`src/rtl/zigbee_rx_pkg.sv`:
```
// Shared types and constants for the 802.15.4 receive-side frame synchroniser.
package zigbee_rx_pkg;

   typedef enum logic [1:0] {
      HUNT    = 2'd0,
      SYNC    = 2'd1,
      PHR     = 2'd2,
      PAYLOAD = 2'd3
   } state_t;

   localparam logic [7:0] SFD_DEFAULT = 8'hA7;
   localparam int         PHR_LEN_W   = 7;
   localparam int         MAX_PSDU    = 127;
   localparam int         BITCNT_W    = 10;

   function automatic logic [BITCNT_W-1:0] len_to_bits(input logic [PHR_LEN_W-1:0] len);
      return {len, 3'b000};
   endfunction

endpackage

```
`src/rtl/rx_watchdog.sv`:
```
// Stall watchdog: counts cycles without a kick while enabled, one-cycle expire at TIMEOUT.
module rx_watchdog #(
   parameter int TIMEOUT = 64
) (
   input  logic inClock,
   input  logic inReset,
   input  logic kick,
   input  logic enable,
   output logic expire
);

   localparam logic [15:0] LAST_C = 16'(TIMEOUT - 1);

   logic [15:0] cnt_q, cnt_d;

   // A kick in the expiry cycle reloads the counter and suppresses the pulse.
   always_comb begin
      cnt_d  = cnt_q;
      expire = 1'b0;
      if (!enable || kick) begin
         cnt_d = 16'd0;
      end else if (cnt_q == LAST_C) begin
         expire = 1'b1;
         cnt_d  = 16'd0;
      end else begin
         cnt_d = cnt_q + 16'd1;
      end
   end

   always_ff @(posedge inClock or negedge inReset) begin
      if (!inReset) begin
         cnt_q <= 16'd0;
      end else begin
         cnt_q <= cnt_d;
      end
   end

endmodule

```
`src/rtl/frame_sync.sv`:
```
// Frame synchroniser: preamble/SFD hunt, PHR length extraction and payload forwarding to outFIFO.
module frame_sync
   import zigbee_rx_pkg::*;
#(
   parameter int         PREAMBLE_MIN = 32,
   parameter logic [7:0] SFD          = SFD_DEFAULT,
   parameter int         MAX_LEN      = MAX_PSDU,
   parameter int         TIMEOUT      = 64
) (
   input  logic       inClock,
   input  logic       inReset,
   input  logic       inBit,
   input  logic       inBitValid,
   input  logic       inFifoFull,
   output logic       outWriteEnable,
   output logic       outData,
   output logic       outFrameStart,
   output logic       outFrameDone,
   output logic       outLengthError,
   output logic       outAbort,
   output logic       outOverflow,
   output logic [6:0] outLength,
   output logic [1:0] outState
);

   localparam logic [7:0]           PRE_MIN_C = 8'(PREAMBLE_MIN);
   localparam logic [PHR_LEN_W-1:0] MAX_LEN_C = PHR_LEN_W'(MAX_LEN);

   state_t                state_q, state_d;
   logic [7:0]            zero_cnt_q, zero_cnt_d;
   logic [6:0]            shift_q, shift_d;
   logic [2:0]            cap_cnt_q, cap_cnt_d;
   logic                  capturing_q, capturing_d;
   logic [BITCNT_W-1:0]   bit_cnt_q, bit_cnt_d;
   logic [PHR_LEN_W-1:0]  length_q, length_d;
   logic                  we_q, we_d;
   logic                  data_q, data_d;
   logic                  start_q, start_d;
   logic                  done_q, done_d;
   logic                  lerr_q, lerr_d;
   logic                  abort_q, abort_d;
   logic                  ovf_q, ovf_d;

   logic                  wd_en_s;
   logic                  wd_expire_s;
   logic [7:0]            new_byte_s;
   logic [PHR_LEN_W-1:0]  len_s;

   // Only the last seven bits need storing; the eighth is the incoming bit itself.
   assign new_byte_s = {inBit, shift_q};
   assign len_s      = new_byte_s[PHR_LEN_W-1:0];
   assign wd_en_s    = ((state_q == SYNC) && capturing_q) || (state_q == PHR) || (state_q == PAYLOAD);

   rx_watchdog #(
      .TIMEOUT (TIMEOUT)
   ) u_watchdog (
      .inClock (inClock),
      .inReset (inReset),
      .kick    (inBitValid),
      .enable  (wd_en_s),
      .expire  (wd_expire_s)
   );

   always_comb begin
      state_d     = state_q;
      zero_cnt_d  = zero_cnt_q;
      shift_d     = shift_q;
      cap_cnt_d   = cap_cnt_q;
      capturing_d = capturing_q;
      bit_cnt_d   = bit_cnt_q;
      length_d    = length_q;
      we_d        = 1'b0;
      data_d      = data_q;
      start_d     = 1'b0;
      done_d      = 1'b0;
      lerr_d      = 1'b0;
      abort_d     = 1'b0;
      ovf_d       = ovf_q;

      if (wd_expire_s) begin
         abort_d     = 1'b1;
         state_d     = HUNT;
         capturing_d = 1'b0;
         cap_cnt_d   = 3'd0;
      end else if (inBitValid) begin
         case (state_q)
            HUNT: begin
               if (inBit) begin
                  zero_cnt_d = 8'd0;
               end else if (zero_cnt_q + 8'd1 == PRE_MIN_C) begin
                  zero_cnt_d = 8'd0;
                  state_d    = SYNC;
               end else if (zero_cnt_q != 8'hFF) begin
                  zero_cnt_d = zero_cnt_q + 8'd1;
               end else begin
                  zero_cnt_d = zero_cnt_q;
               end
            end
            SYNC: begin
               // Zeros before the first one are still preamble and are not captured.
               if (capturing_q || inBit) begin
                  shift_d     = new_byte_s[7:1];
                  capturing_d = 1'b1;
                  cap_cnt_d   = cap_cnt_q + 3'd1;
                  if (cap_cnt_q == 3'd7) begin
                     capturing_d = 1'b0;
                     state_d     = (new_byte_s == SFD) ? PHR : HUNT;
                  end else begin
                     state_d = SYNC;
                  end
               end else begin
                  state_d = SYNC;
               end
            end
            PHR: begin
               shift_d   = new_byte_s[7:1];
               cap_cnt_d = cap_cnt_q + 3'd1;
               if (cap_cnt_q != 3'd7) begin
                  state_d = PHR;
               end else if ((len_s == '0) || (len_s > MAX_LEN_C)) begin
                  lerr_d  = 1'b1;
                  state_d = HUNT;
               end else begin
                  start_d   = 1'b1;
                  length_d  = len_s;
                  ovf_d     = 1'b0;
                  bit_cnt_d = len_to_bits(len_s);
                  state_d   = PAYLOAD;
               end
            end
            PAYLOAD: begin
               if (inFifoFull) begin
                  ovf_d = 1'b1;
               end else begin
                  we_d   = 1'b1;
                  data_d = inBit;
               end
               bit_cnt_d = bit_cnt_q - 10'd1;
               if (bit_cnt_q == 10'd1) begin
                  done_d  = 1'b1;
                  state_d = HUNT;
               end else begin
                  state_d = PAYLOAD;
               end
            end
            default: begin
               state_d = HUNT;
            end
         endcase
      end else begin
         state_d = state_q;
      end
   end

   always_ff @(posedge inClock or negedge inReset) begin
      if (!inReset) begin
         state_q     <= HUNT;
         zero_cnt_q  <= 8'd0;
         shift_q     <= 7'd0;
         cap_cnt_q   <= 3'd0;
         capturing_q <= 1'b0;
         bit_cnt_q   <= '0;
         length_q    <= '0;
         we_q        <= 1'b0;
         data_q      <= 1'b0;
         start_q     <= 1'b0;
         done_q      <= 1'b0;
         lerr_q      <= 1'b0;
         abort_q     <= 1'b0;
         ovf_q       <= 1'b0;
      end else begin
         state_q     <= state_d;
         zero_cnt_q  <= zero_cnt_d;
         shift_q     <= shift_d;
         cap_cnt_q   <= cap_cnt_d;
         capturing_q <= capturing_d;
         bit_cnt_q   <= bit_cnt_d;
         length_q    <= length_d;
         we_q        <= we_d;
         data_q      <= data_d;
         start_q     <= start_d;
         done_q      <= done_d;
         lerr_q      <= lerr_d;
         abort_q     <= abort_d;
         ovf_q       <= ovf_d;
      end
   end

   assign outWriteEnable = we_q;
   assign outData        = data_q;
   assign outFrameStart  = start_q;
   assign outFrameDone   = done_q;
   assign outLengthError = lerr_q;
   assign outAbort       = abort_q;
   assign outOverflow    = ovf_q;
   assign outLength      = length_q;
   assign outState       = state_q;

endmodule

```
`config.mk`:
```
export PLATFORM = ihp-sg13g2
export DESIGN_NAME = frame_sync
export DESIGN_NICKNAME = d
export VERILOG_FILES = /design/src/rtl/zigbee_rx_pkg.sv /design/src/rtl/rx_watchdog.sv /design/src/rtl/frame_sync.sv
export SDC_FILE = /design/constraint.sdc
export NUM_CORES = 1
export LEC_CHECK = 0
export CORE_ASPECT_RATIO = 2
export CORE_MARGIN = 24
export CORE_UTILIZATION = 38
export CTS_CLUSTER_SIZE = 5
export DETAILED_ROUTE_END_ITERATION = 6
export DONT_BUFFER_PORTS = 1
export GPL_TIMING_DRIVEN = 0
export MAX_ROUTING_LAYER = Metal4
export PLACE_DENSITY_LB_ADDON = 0.12
export SYNTH_ARGS = -nofsm -noshare
export SYNTH_HDL_FRONTEND = slang
export SYNTH_SLANG_ARGS = --single-unit
```
`constraint.sdc`:
```
create_clock -name inClock -period 1.2 [get_ports inClock]
set_input_delay 0.18 -clock inClock [delete_from_list [all_inputs] [get_ports inClock]]
set_output_delay 0.18 -clock inClock [all_outputs]
set_load 0.01 [all_outputs]
```
==> results.toml, run 1 <==
[sta]
slew_headroom = 0.811
min_period_ps = 1160
drv_fanout = 2
clock_skew_ps = 12.1
report.final.slew_viol_count = 0
hold_viol = 0
tightest_slew_ps = 475
holdWs_ps = 3.74
period_share = 0.969
setup_viol = 0
rsz0062_at_grt = "yes"
max_clock_freq_mhz = 860

[grt]
grt_usage = 0.0662
grt_max_degree = 62
grt_pass1_vias = 2285
grt_pass1_wl_mm = 14.9
antenna_found_initial = 0
gr-total-overflow = 0

[status]
violations = "max-fanout violations"
outcome = "complete, but fails checks"

[logic_synthesis]
yosysSeqAreaShare = 0.555
ys_warn_count = 1
syn-cell-area_mm2 = 0.00539
ys_ff_latch = 61
syn_inst = 296
syn_nets = 301
synth_cell_type_count = 33
syn_area_per_cell_um2 = 18.2

[finish]
mostFrequentLayoutCell = "dfrbpq_1"
final_cell_mix = "54 x dfrbpq_1, 35 x buf_1, 34 x nor2_1"
layout.cells.non_filler = 358
area.growth.synth_to_final_pct = 23.7
nNetsFinal = 362
fin_util = 0.488
final_area_mm2 = 0.00666
layout-drive-gt1-share = 0.170
diodes = 0

[floorplan]
die_x_um = 132
fp-row-count = 43
dieArea_mm2 = 0.0286
num_io_pins = 21
taps = 0
die_height_um = 216
start_util = 0.395
core-area_mm2 = 0.0137

[placement]
place_area_mm2 = 0.00545
place.gp.congestion = 0.596
io_buffers = 0
dpl.hpwl_mm = 6.27
dpl.cell_count = 304

[worst_setup_path]
required_ps = 1370
path_max_fanout = 7
crit_arrival_ps = 1330
start_kind = "register"
path_class = "reg2reg"
endpoint_kind = "register"

[power_and_ir_drop]
p_leak_nw = 482
power_density_mw_per_mm2 = 837
ir_drop_mv = 17.8

[routing]
dr_wl_metal3_mm = 3.97
wl_per_cell_um = 27.1
final_antenna_net_count = 0
wl_metal4_um = 166
drtIter0Drc = 98
drt_drc_violations_left = 0
wl_metal2_mm = 5.57
firstDrtPassIters = 4
vias_per_cell = 6.35
vias = 2273
wirelength_mm = 9.71

[clock_network]
clk_pin_slew_worst_paths_ps = 30
h-tree-depth = 4
clock_latency_ps = 300
cts_buffers = 17
root_buffer = "buf_8"
cts_sinks = 61
cts.path.max_buffers = 2
cts_tree = "done"

[hold_path]
hp-class = "in2async"

[job]
cap_violations = 0
-- registers in the layout, summed over array words and instances (netlist names) --
| name | count |
|---|---|
| u_watchdog.cnt_q | 16 |
| bit_cnt_q | 10 |
| zero_cnt_q | 8 |
| len_s | 7 |
| outLength | 7 |
| cap_cnt_q | 3 |
| outState | 2 |
| capturing_q | 1 |
| outAbort | 1 |
| outData | 1 |
| outFrameDone | 1 |
| outFrameStart | 1 |
| outLengthError | 1 |
| outOverflow | 1 |
| outWriteEnable | 1 |
-- kinds of logic after synthesis --
logic type | share of synthesized area
AND/OR/NAND/NOR | 0.215
AO/OA/AOI/OAI | 0.0980
multiplexers | 0.0573
buffers and inverters | 0.0296
flip-flops | 0.555
XOR/XNOR | 0.0458
-- cell usage after synthesis --
library cell  instances  area share
mux2_1               17       0.057
nand2_1              17       0.023
inv_1                11       0.011
or3_1                 2      0.0047
buf_4                 2      0.0054
nor2_2                1      0.0020
dfrbpq_1             61        0.55
a22oi_1               8       0.016
o21ai_1              27       0.045
nand3b_1              1      0.0024
nor4_2                2      0.0081
and3_1                6       0.014
nand3_1              14       0.024
xnor2_1               6       0.016
or2_1                 3      0.0051
nor2_1               37       0.050
a21oi_2               1      0.0027
nand4_1               4      0.0081
nor4_1                4      0.0081
nor2b_1               5      0.0084
nand2b_1              2      0.0034
a21o_1                5       0.012
and2_1                8       0.013
a21oi_1              13       0.022
xor2_1               11       0.030
buf_2                 3      0.0051
and4_1                4       0.011
buf_1                 5      0.0067
nand2_2               3      0.0061
inv_2                 1      0.0013
or4_1                 3      0.0081
or2_2                 1      0.0020
nor3_1                8       0.013
-- through the flow --
| step | setup TNS, ps | setup slack, ps | total power (W) |
|---|---|---|---|
| 2_1_floorplan | 0 | 64.4 | 0.00283 |
| 3_3_place_gp | -1250 | -119 | 0.00284 |
| 3_5_place_dp | -6640 | -285 | 0.00284 |
| 4_1_cts | -2.17 | -2.17 | 0.00561 |
| 5_1_grt | -172 | -40.9 | 0.00574 |
| 6_report | 0 | 36.8 | 0.00558 |
-- path summary, 6_finish.rpt --
check	slack, ps	endpoint	from	cells after the start
setup / recovery	40	zero_cnt_q[3]	outState[1]	8
max in group asynchronous	370	outLength[2]	inReset	1
min in group inClock	80	outLengthError	inBitValid	2
setup reg to reg	40	zero_cnt_q[3]	outState[1]	8
hold reg to reg	300	bit_cnt_q[7]	bit_cnt_q[7]	2
hold / removal	4	zero_cnt_q[3]	inReset	0
-- worst max-delay path, cell delays in order, from the launching register on --
cell,delay (ps)
dfrbpq_2,200
buf_8,90
buf_16,70
nor2_2,60
and2_2,120
buf_1,130
nand2_1,150
and2_1,120
mux2_1,100
-- metal layers --
layer	up-vias	GRT usage	share of wire
Metal1	1209	-	-
Metal2	1024	0.125	0.57
Metal3	40	0.0720	0.41
Metal4	0	0	0.017
Metal5	-	-	0
-- what timing repair did --
| action | 4_1_cts | 5_1_grt |
|---|---|---|
| hold buffers | 1 | 3 |
| pin swaps | 6 | 15 |
| endpoints found under the setup margin | 45 | 31 |
| setup buffers | 11 | 21 |
| hold endpoints to repair | 1 | 18 |
| gates resized for setup | 18 | 17 |
-- report_power, final --
group | switching (W) | internal (W)
Combinational | 0.0000374 | 0.0000253
Clock | 0.000739 | 0.00200
Sequential | 0.00000785 | 0.00277
Total | 0.000785 | 0.00479
-- layout make-up --
| cell class | instances | area, um2 |
|---|---|---|
| Multi-Input combinational cell | 213 | 2300 |
| Inverter | 12 | 67.1 |
| Fill cell | 779 | 6990 |
| Clock inverter | 3 | 16.3 |
| Sequential cell | 61 | 3000 |
| Buffer | 8 | 99.8 |
| Timing Repair Buffer | 44 | 428 |
| Clock buffer | 17 | 749 |
Power figures use the tool's default switching activity.
==> run 2: changes to the inputs <==
--- a/config.mk
+++ b/config.mk
@@ -5,12 +5,12 @@
 export SDC_FILE = /design/constraint.sdc
 export NUM_CORES = 1
 export LEC_CHECK = 0
+export BUFFER_PORTS_ARGS = -buffer_cell sg13g2_buf_2
 export CORE_ASPECT_RATIO = 2
 export CORE_MARGIN = 24
 export CORE_UTILIZATION = 38
 export CTS_CLUSTER_SIZE = 5
 export DETAILED_ROUTE_END_ITERATION = 6
-export DONT_BUFFER_PORTS = 1
 export GPL_TIMING_DRIVEN = 0
 export MAX_ROUTING_LAYER = Metal4
 export PLACE_DENSITY_LB_ADDON = 0.12
==> results.toml, run 2 (synthesized netlist as in run 1, its figures left out) <==
[worst_setup_path]
cp_slowest_stage_delay_ps = 190
path_common_cell = "buf_8"
crit_arrival_ps = 1340
required_ps = 1360
worst-path-buf-inv = 5
start_kind = "register"
reg2reg_depth = 10
path_delay_family = "simple AND/OR/NAND/NOR gates"
path_max_fanout = 8
endpoint_kind = "register"
path_class = "reg2reg"
path_depth = 10
cp_cell_sequence = "buf_8, buf_16, nor2_2, and2_1, buf_8, nand3_1, buf_4, buf_1, or4_1, o21ai_1"
worst_path_max_delay_cell = "dfrbpq_2"

[clock_network]
clk_pin_slew_worst_paths_ps = 30
root_buffer = "buf_8"
cts_sinks = 61
cts.path.max_buffers = 2
cts_buffers = 17
cts_tree = "done"
h-tree-depth = 4
clock_latency_ps = 300

[grt]
gr-total-overflow = 0
grt_pass1_wl_mm = 15.6
grt_pass1_vias = 2415
grt_max_degree = 17
antenna_found_initial = 0
grt_usage = 0.0684

[finish]
diodes = 0
largest_reg_flops = 16
layout.cells.non_filler = 393
final_cell_mix = "54 x dfrbpq_1, 51 x buf_1, 35 x nor2_1"
nNetsFinal = 397
fin_util = 0.509
mostFrequentLayoutCell = "dfrbpq_1"
area.growth.synth_to_final_pct = 29.1
layout-drive-gt1-share = 0.209
reg_top3 = "u_watchdog.cnt_q x16, bit_cnt_q x10, zero_cnt_q x8"
top_register = "u_watchdog.cnt_q"

[floorplan]
dieArea_mm2 = 0.0286
die_height_um = 216
die_x_um = 132
num_io_pins = 21
fp-row-count = 43
start_util = 0.395
taps = 0
core-area_mm2 = 0.0137

[sta]
drv_fanout = 1
min_period_ps = 1180
clock_skew_ps = 12.1
rsz0062_at_grt = "yes"
setup_viol = 0
max_clock_freq_mhz = 848
holdWs_ps = 185
slew_headroom = 0.905
hold_viol = 0
report.final.slew_viol_count = 0
period_share = 0.983
tightest_slew_ps = 238

[placement]
place.gp.congestion = 0.614
dpl.hpwl_mm = 7.05
dpl.cell_count = 335
io_buffers = 20

[routing]
final_antenna_net_count = 0
wl_per_cell_um = 25.7
wirelength_mm = 10.1
vias = 2450
drt_drc_violations_left = 0
firstDrtPassIters = 4
drtIter0Drc = 136
vias_per_cell = 6.23

[status]
violations = "max-fanout violations"
outcome = "complete, but fails checks"

[hold_path]
min_path_cells = 3
hp-class = "in2reg"

[power_and_ir_drop]
power_switching_share = 0.144
ir_drop_mv = 5.12
combPwrFrac = 0.018
internal-power_w = 0.00481
p_clk_frac = 0.487
seqPwrFrac = 0.495
power_density_mw_per_mm2 = 807
p_leak_nw = 464
p_sw_w = 0.000806

[job]
cap_violations = 0
-- run 2: cell type report --
type                            count  area (um2)
Inverter                           12        67.1
Fill cell                         785        6700
Multi-Input combinational cell    213        2300
Timing Repair Buffer               79         715
Buffer                              8        99.8
Clock buffer                       17         749
Clock inverter                      3        16.3
Sequential cell                    61        3000
-- run 2: path summary, 6_finish.rpt --
path | slack (ps) | from | end
max | 20 | outState[1] | zero_cnt_q[4]
min | 190 | inBit | len_s[6]
max reg2reg | 20 | outState[1] | zero_cnt_q[4]
min reg2reg | 280 | outOverflow | outOverflow
max in group asynchronous | 210 | inReset | u_watchdog.cnt_q[10]
min in group asynchronous | 370 | inReset | u_watchdog.cnt_q[6]
-- run 2: through the flow --
| stage | setup TNS [ps] | instance area, um2 | setup WS, ps | total power (W) |
|---|---|---|---|---|
| floorplan | 0 | 5390 | 64.4 | 0.00283 |
| global placement | -1330 | 5570 | -93.3 | 0.00287 |
| detailed placement | -7020 | 5710 | -229 | 0.00288 |
| CTS | 0 | 6620 | 1.73 | 0.00564 |
| global route | -115 | 6950 | -34.2 | 0.00575 |
| finish | 0 | 6950 | 20.8 | 0.00561 |
-- run 2: tightest hold or removal path: cells and delay by family --
| family | cells | cell delay [ps] |
|---|---|---|
| buffers and inverters | 2 | 180 |
| AO/OA/AOI/OAI | 1 | 90 |
-- run 2: power by group through the flow --
stage	combinational (W)	clock [W]	sequential (W)
2_1_floorplan	0.0000285	0	0.00280
3_3_place_gp	0.0000695	0	0.00280
3_5_place_dp	0.0000813	0	0.00280
4_1_cts	0.0000879	0.00277	0.00278
5_1_grt	0.000112	0.00286	0.00278
6_report	0.0000997	0.00273	0.00278
-- run 2: per-layer routing --
metal	part of all wire	vias up	wire, um	track usage
Metal5	0	-	0	-
Metal4	0.017	0	169	0.000788
Metal3	0.39	42	3960	0.0702
Metal2	0.59	1131	5960	0.134
Metal1	-	1277	-	-
-- run 2: repair_timing --
item,in CTS,in global routing
resized for setup,15,22
pin swaps,5,12
gates cloned,0,0
hold buffers,0,1
setup buffers,11,28
endpoints found under the setup margin,42,28
endpoints found under the hold margin,0,1
==> run 3: changes to the inputs <==
==> constraint.sdc (replaced) <==
create_clock -name inClock -period 1.2 [get_ports inClock]
set_input_delay 0.06 -clock inClock [delete_from_list [all_inputs] [get_ports inClock]]
set_output_delay 0.06 -clock inClock [all_outputs]
set_load 0.01 [all_outputs]
==> results.toml, run 3 (synthesized netlist as in run 1, its figures left out) <==
[job]
cap_violations = 0

[floorplan]
taps = 0
die_x_um = 132
dieArea_mm2 = 0.0286
core-area_mm2 = 0.0137
num_io_pins = 21
start_util = 0.395
die_height_um = 216
fp-row-count = 43

[sta]
setup_viol = 0
hold_viol = 0
holdWs_ps = 61.5
drv_fanout = 1
tightest_slew_ps = 237
rsz0062_at_grt = "yes"
min_period_ps = 1180
slew_headroom = 0.905
report.final.slew_viol_count = 0
clock_skew_ps = 11.5
max_clock_freq_mhz = 848
period_share = 0.982

[finish]
fill_cells = 783
layout.cells.non_filler = 395
reg_top3 = "u_watchdog.cnt_q x16, bit_cnt_q x10, zero_cnt_q x8"
area.growth.synth_to_final_pct = 29.3
layout-drive-gt1-share = 0.208
largest_reg_flops = 16
mostFrequentLayoutCell = "dfrbpq_1"
nNetsFinal = 399
top_register = "u_watchdog.cnt_q"
diodes = 0
final_cell_mix = "54 x dfrbpq_1, 53 x buf_1, 35 x nor2_1"

[clock_network]
cts_buffers = 17
cts_tree = "done"
clock_latency_ps = 300
root_buffer = "buf_8"
clk_pin_slew_worst_paths_ps = 30
h-tree-depth = 4
cts_sinks = 61
cts.path.max_buffers = 2

[grt]
gr-total-overflow = 0
antenna_found_initial = 0
grt_max_degree = 17
grt_pass1_vias = 2422
grt_pass1_wl_mm = 15.6
grt_usage = 0.0685

[power_and_ir_drop]
ir_drop_mv = 5.12
seqPwrFrac = 0.495
combPwrFrac = 0.018
power_w = 0.00561
power_density_mw_per_mm2 = 806
internal-power_w = 0.00481
p_leak_nw = 463
power_switching_share = 0.144
p_sw_w = 0.000805
p_clk_frac = 0.487

[worst_setup_path]
endpoint_kind = "register"
crit_arrival_ps = 1340
required_ps = 1360
path_max_fanout = 8
path_class = "reg2reg"
start_kind = "register"

[hold_path]
hp-class = "in2reg"

[routing]
drt_drc_violations_left = 0
drtIter0Drc = 119
wl_per_cell_um = 25.6
final_antenna_net_count = 0
vias_per_cell = 6.19
firstDrtPassIters = 4
wirelength_mm = 10.1
vias = 2445

[placement]
place.gp.congestion = 0.614
dpl.cell_count = 335
dpl.hpwl_mm = 7.05
io_buffers = 20

[status]
outcome = "complete, but fails checks"
violations = "max-fanout violations"
==> run 3: cell types whose count changed in the layout (fill, tap and decap cells not counted) <==
cell / previous run / this run
buf_1: 51 / 53
==> run 3: worst paths after layout <==
kind	from	end	slack, ps	cells past startpoint
setup reg to reg	outState[1]	zero_cnt_q[4]	20	10
setup / recovery	outState[1]	zero_cnt_q[4]	20	10
max in group asynchronous	inReset	u_watchdog.cnt_q[10]	330	5
hold reg to reg	outOverflow	outOverflow	280	2
hold / removal	inBit	len_s[6]	60	3
min in group asynchronous	inReset	u_watchdog.cnt_q[6]	250	3
==> run 3: per-layer routing <==
layer	global-route usage	vias to the layer above	wire length (um)
Metal1	-	1281	-
Metal2	0.134	1119	5860
Metal3	0.0702	45	3970
Metal4	0.000788	0	273
Metal5	-	-	0
==> run 3: worst max-delay path: stages (launching register included) <==
cell and delay (ps):
dfrbpq_2 190, buf_8 80, buf_16 70, nor2_2 60, and2_1 110, buf_8 80, nand3_1 90, buf_4 110
buf_1 70, or4_1 160, o21ai_1 50
==> run 3: final cells by class <==
type                       instances  area (um2)  area share
timing repair buffer              81         729       0.105
clock inverter                     3        16.3     0.00234
sequential                        61        3000       0.431
inverter                          12        67.1     0.00964
clock buffer                      17         749       0.108
buffer                             8        99.8      0.0143
multi-input combinational        213        2300       0.331
==> run 3: timing repair <==
item	4_1_cts	5_1_grt
hold endpoints to repair	2	0
setup buffers	11	30
endpoints found under the setup margin	42	28
pin swaps	5	12
resized for setup	15	22
hold buffers	1	0
cloned	0	0
==> run 3: power groups by stage <==
stage	logic (W)	registers [W]	clock network [W]
2_1_floorplan	0.0000285	0.00280	0
3_3_place_gp	0.0000695	0.00280	0
3_5_place_dp	0.0000813	0.00280	0
4_1_cts	0.0000899	0.00278	0.00277
5_1_grt	0.000112	0.00278	0.00286
6_report	0.0000995	0.00278	0.00273
==> run 3: per-stage QoR <==
stage               worst slack [ps]   util  TNS, ps  instance area [um2]
floorplan                       64.4      -        0                 5390
global placement               -93.3  0.408     -882                 5570
detailed placement              -229  0.418    -5100                 5710
CTS                             1.73  0.486        0                 6640
global route                   -34.2  0.510     -115                 6970
finish                          21.0  0.510        0                 6970
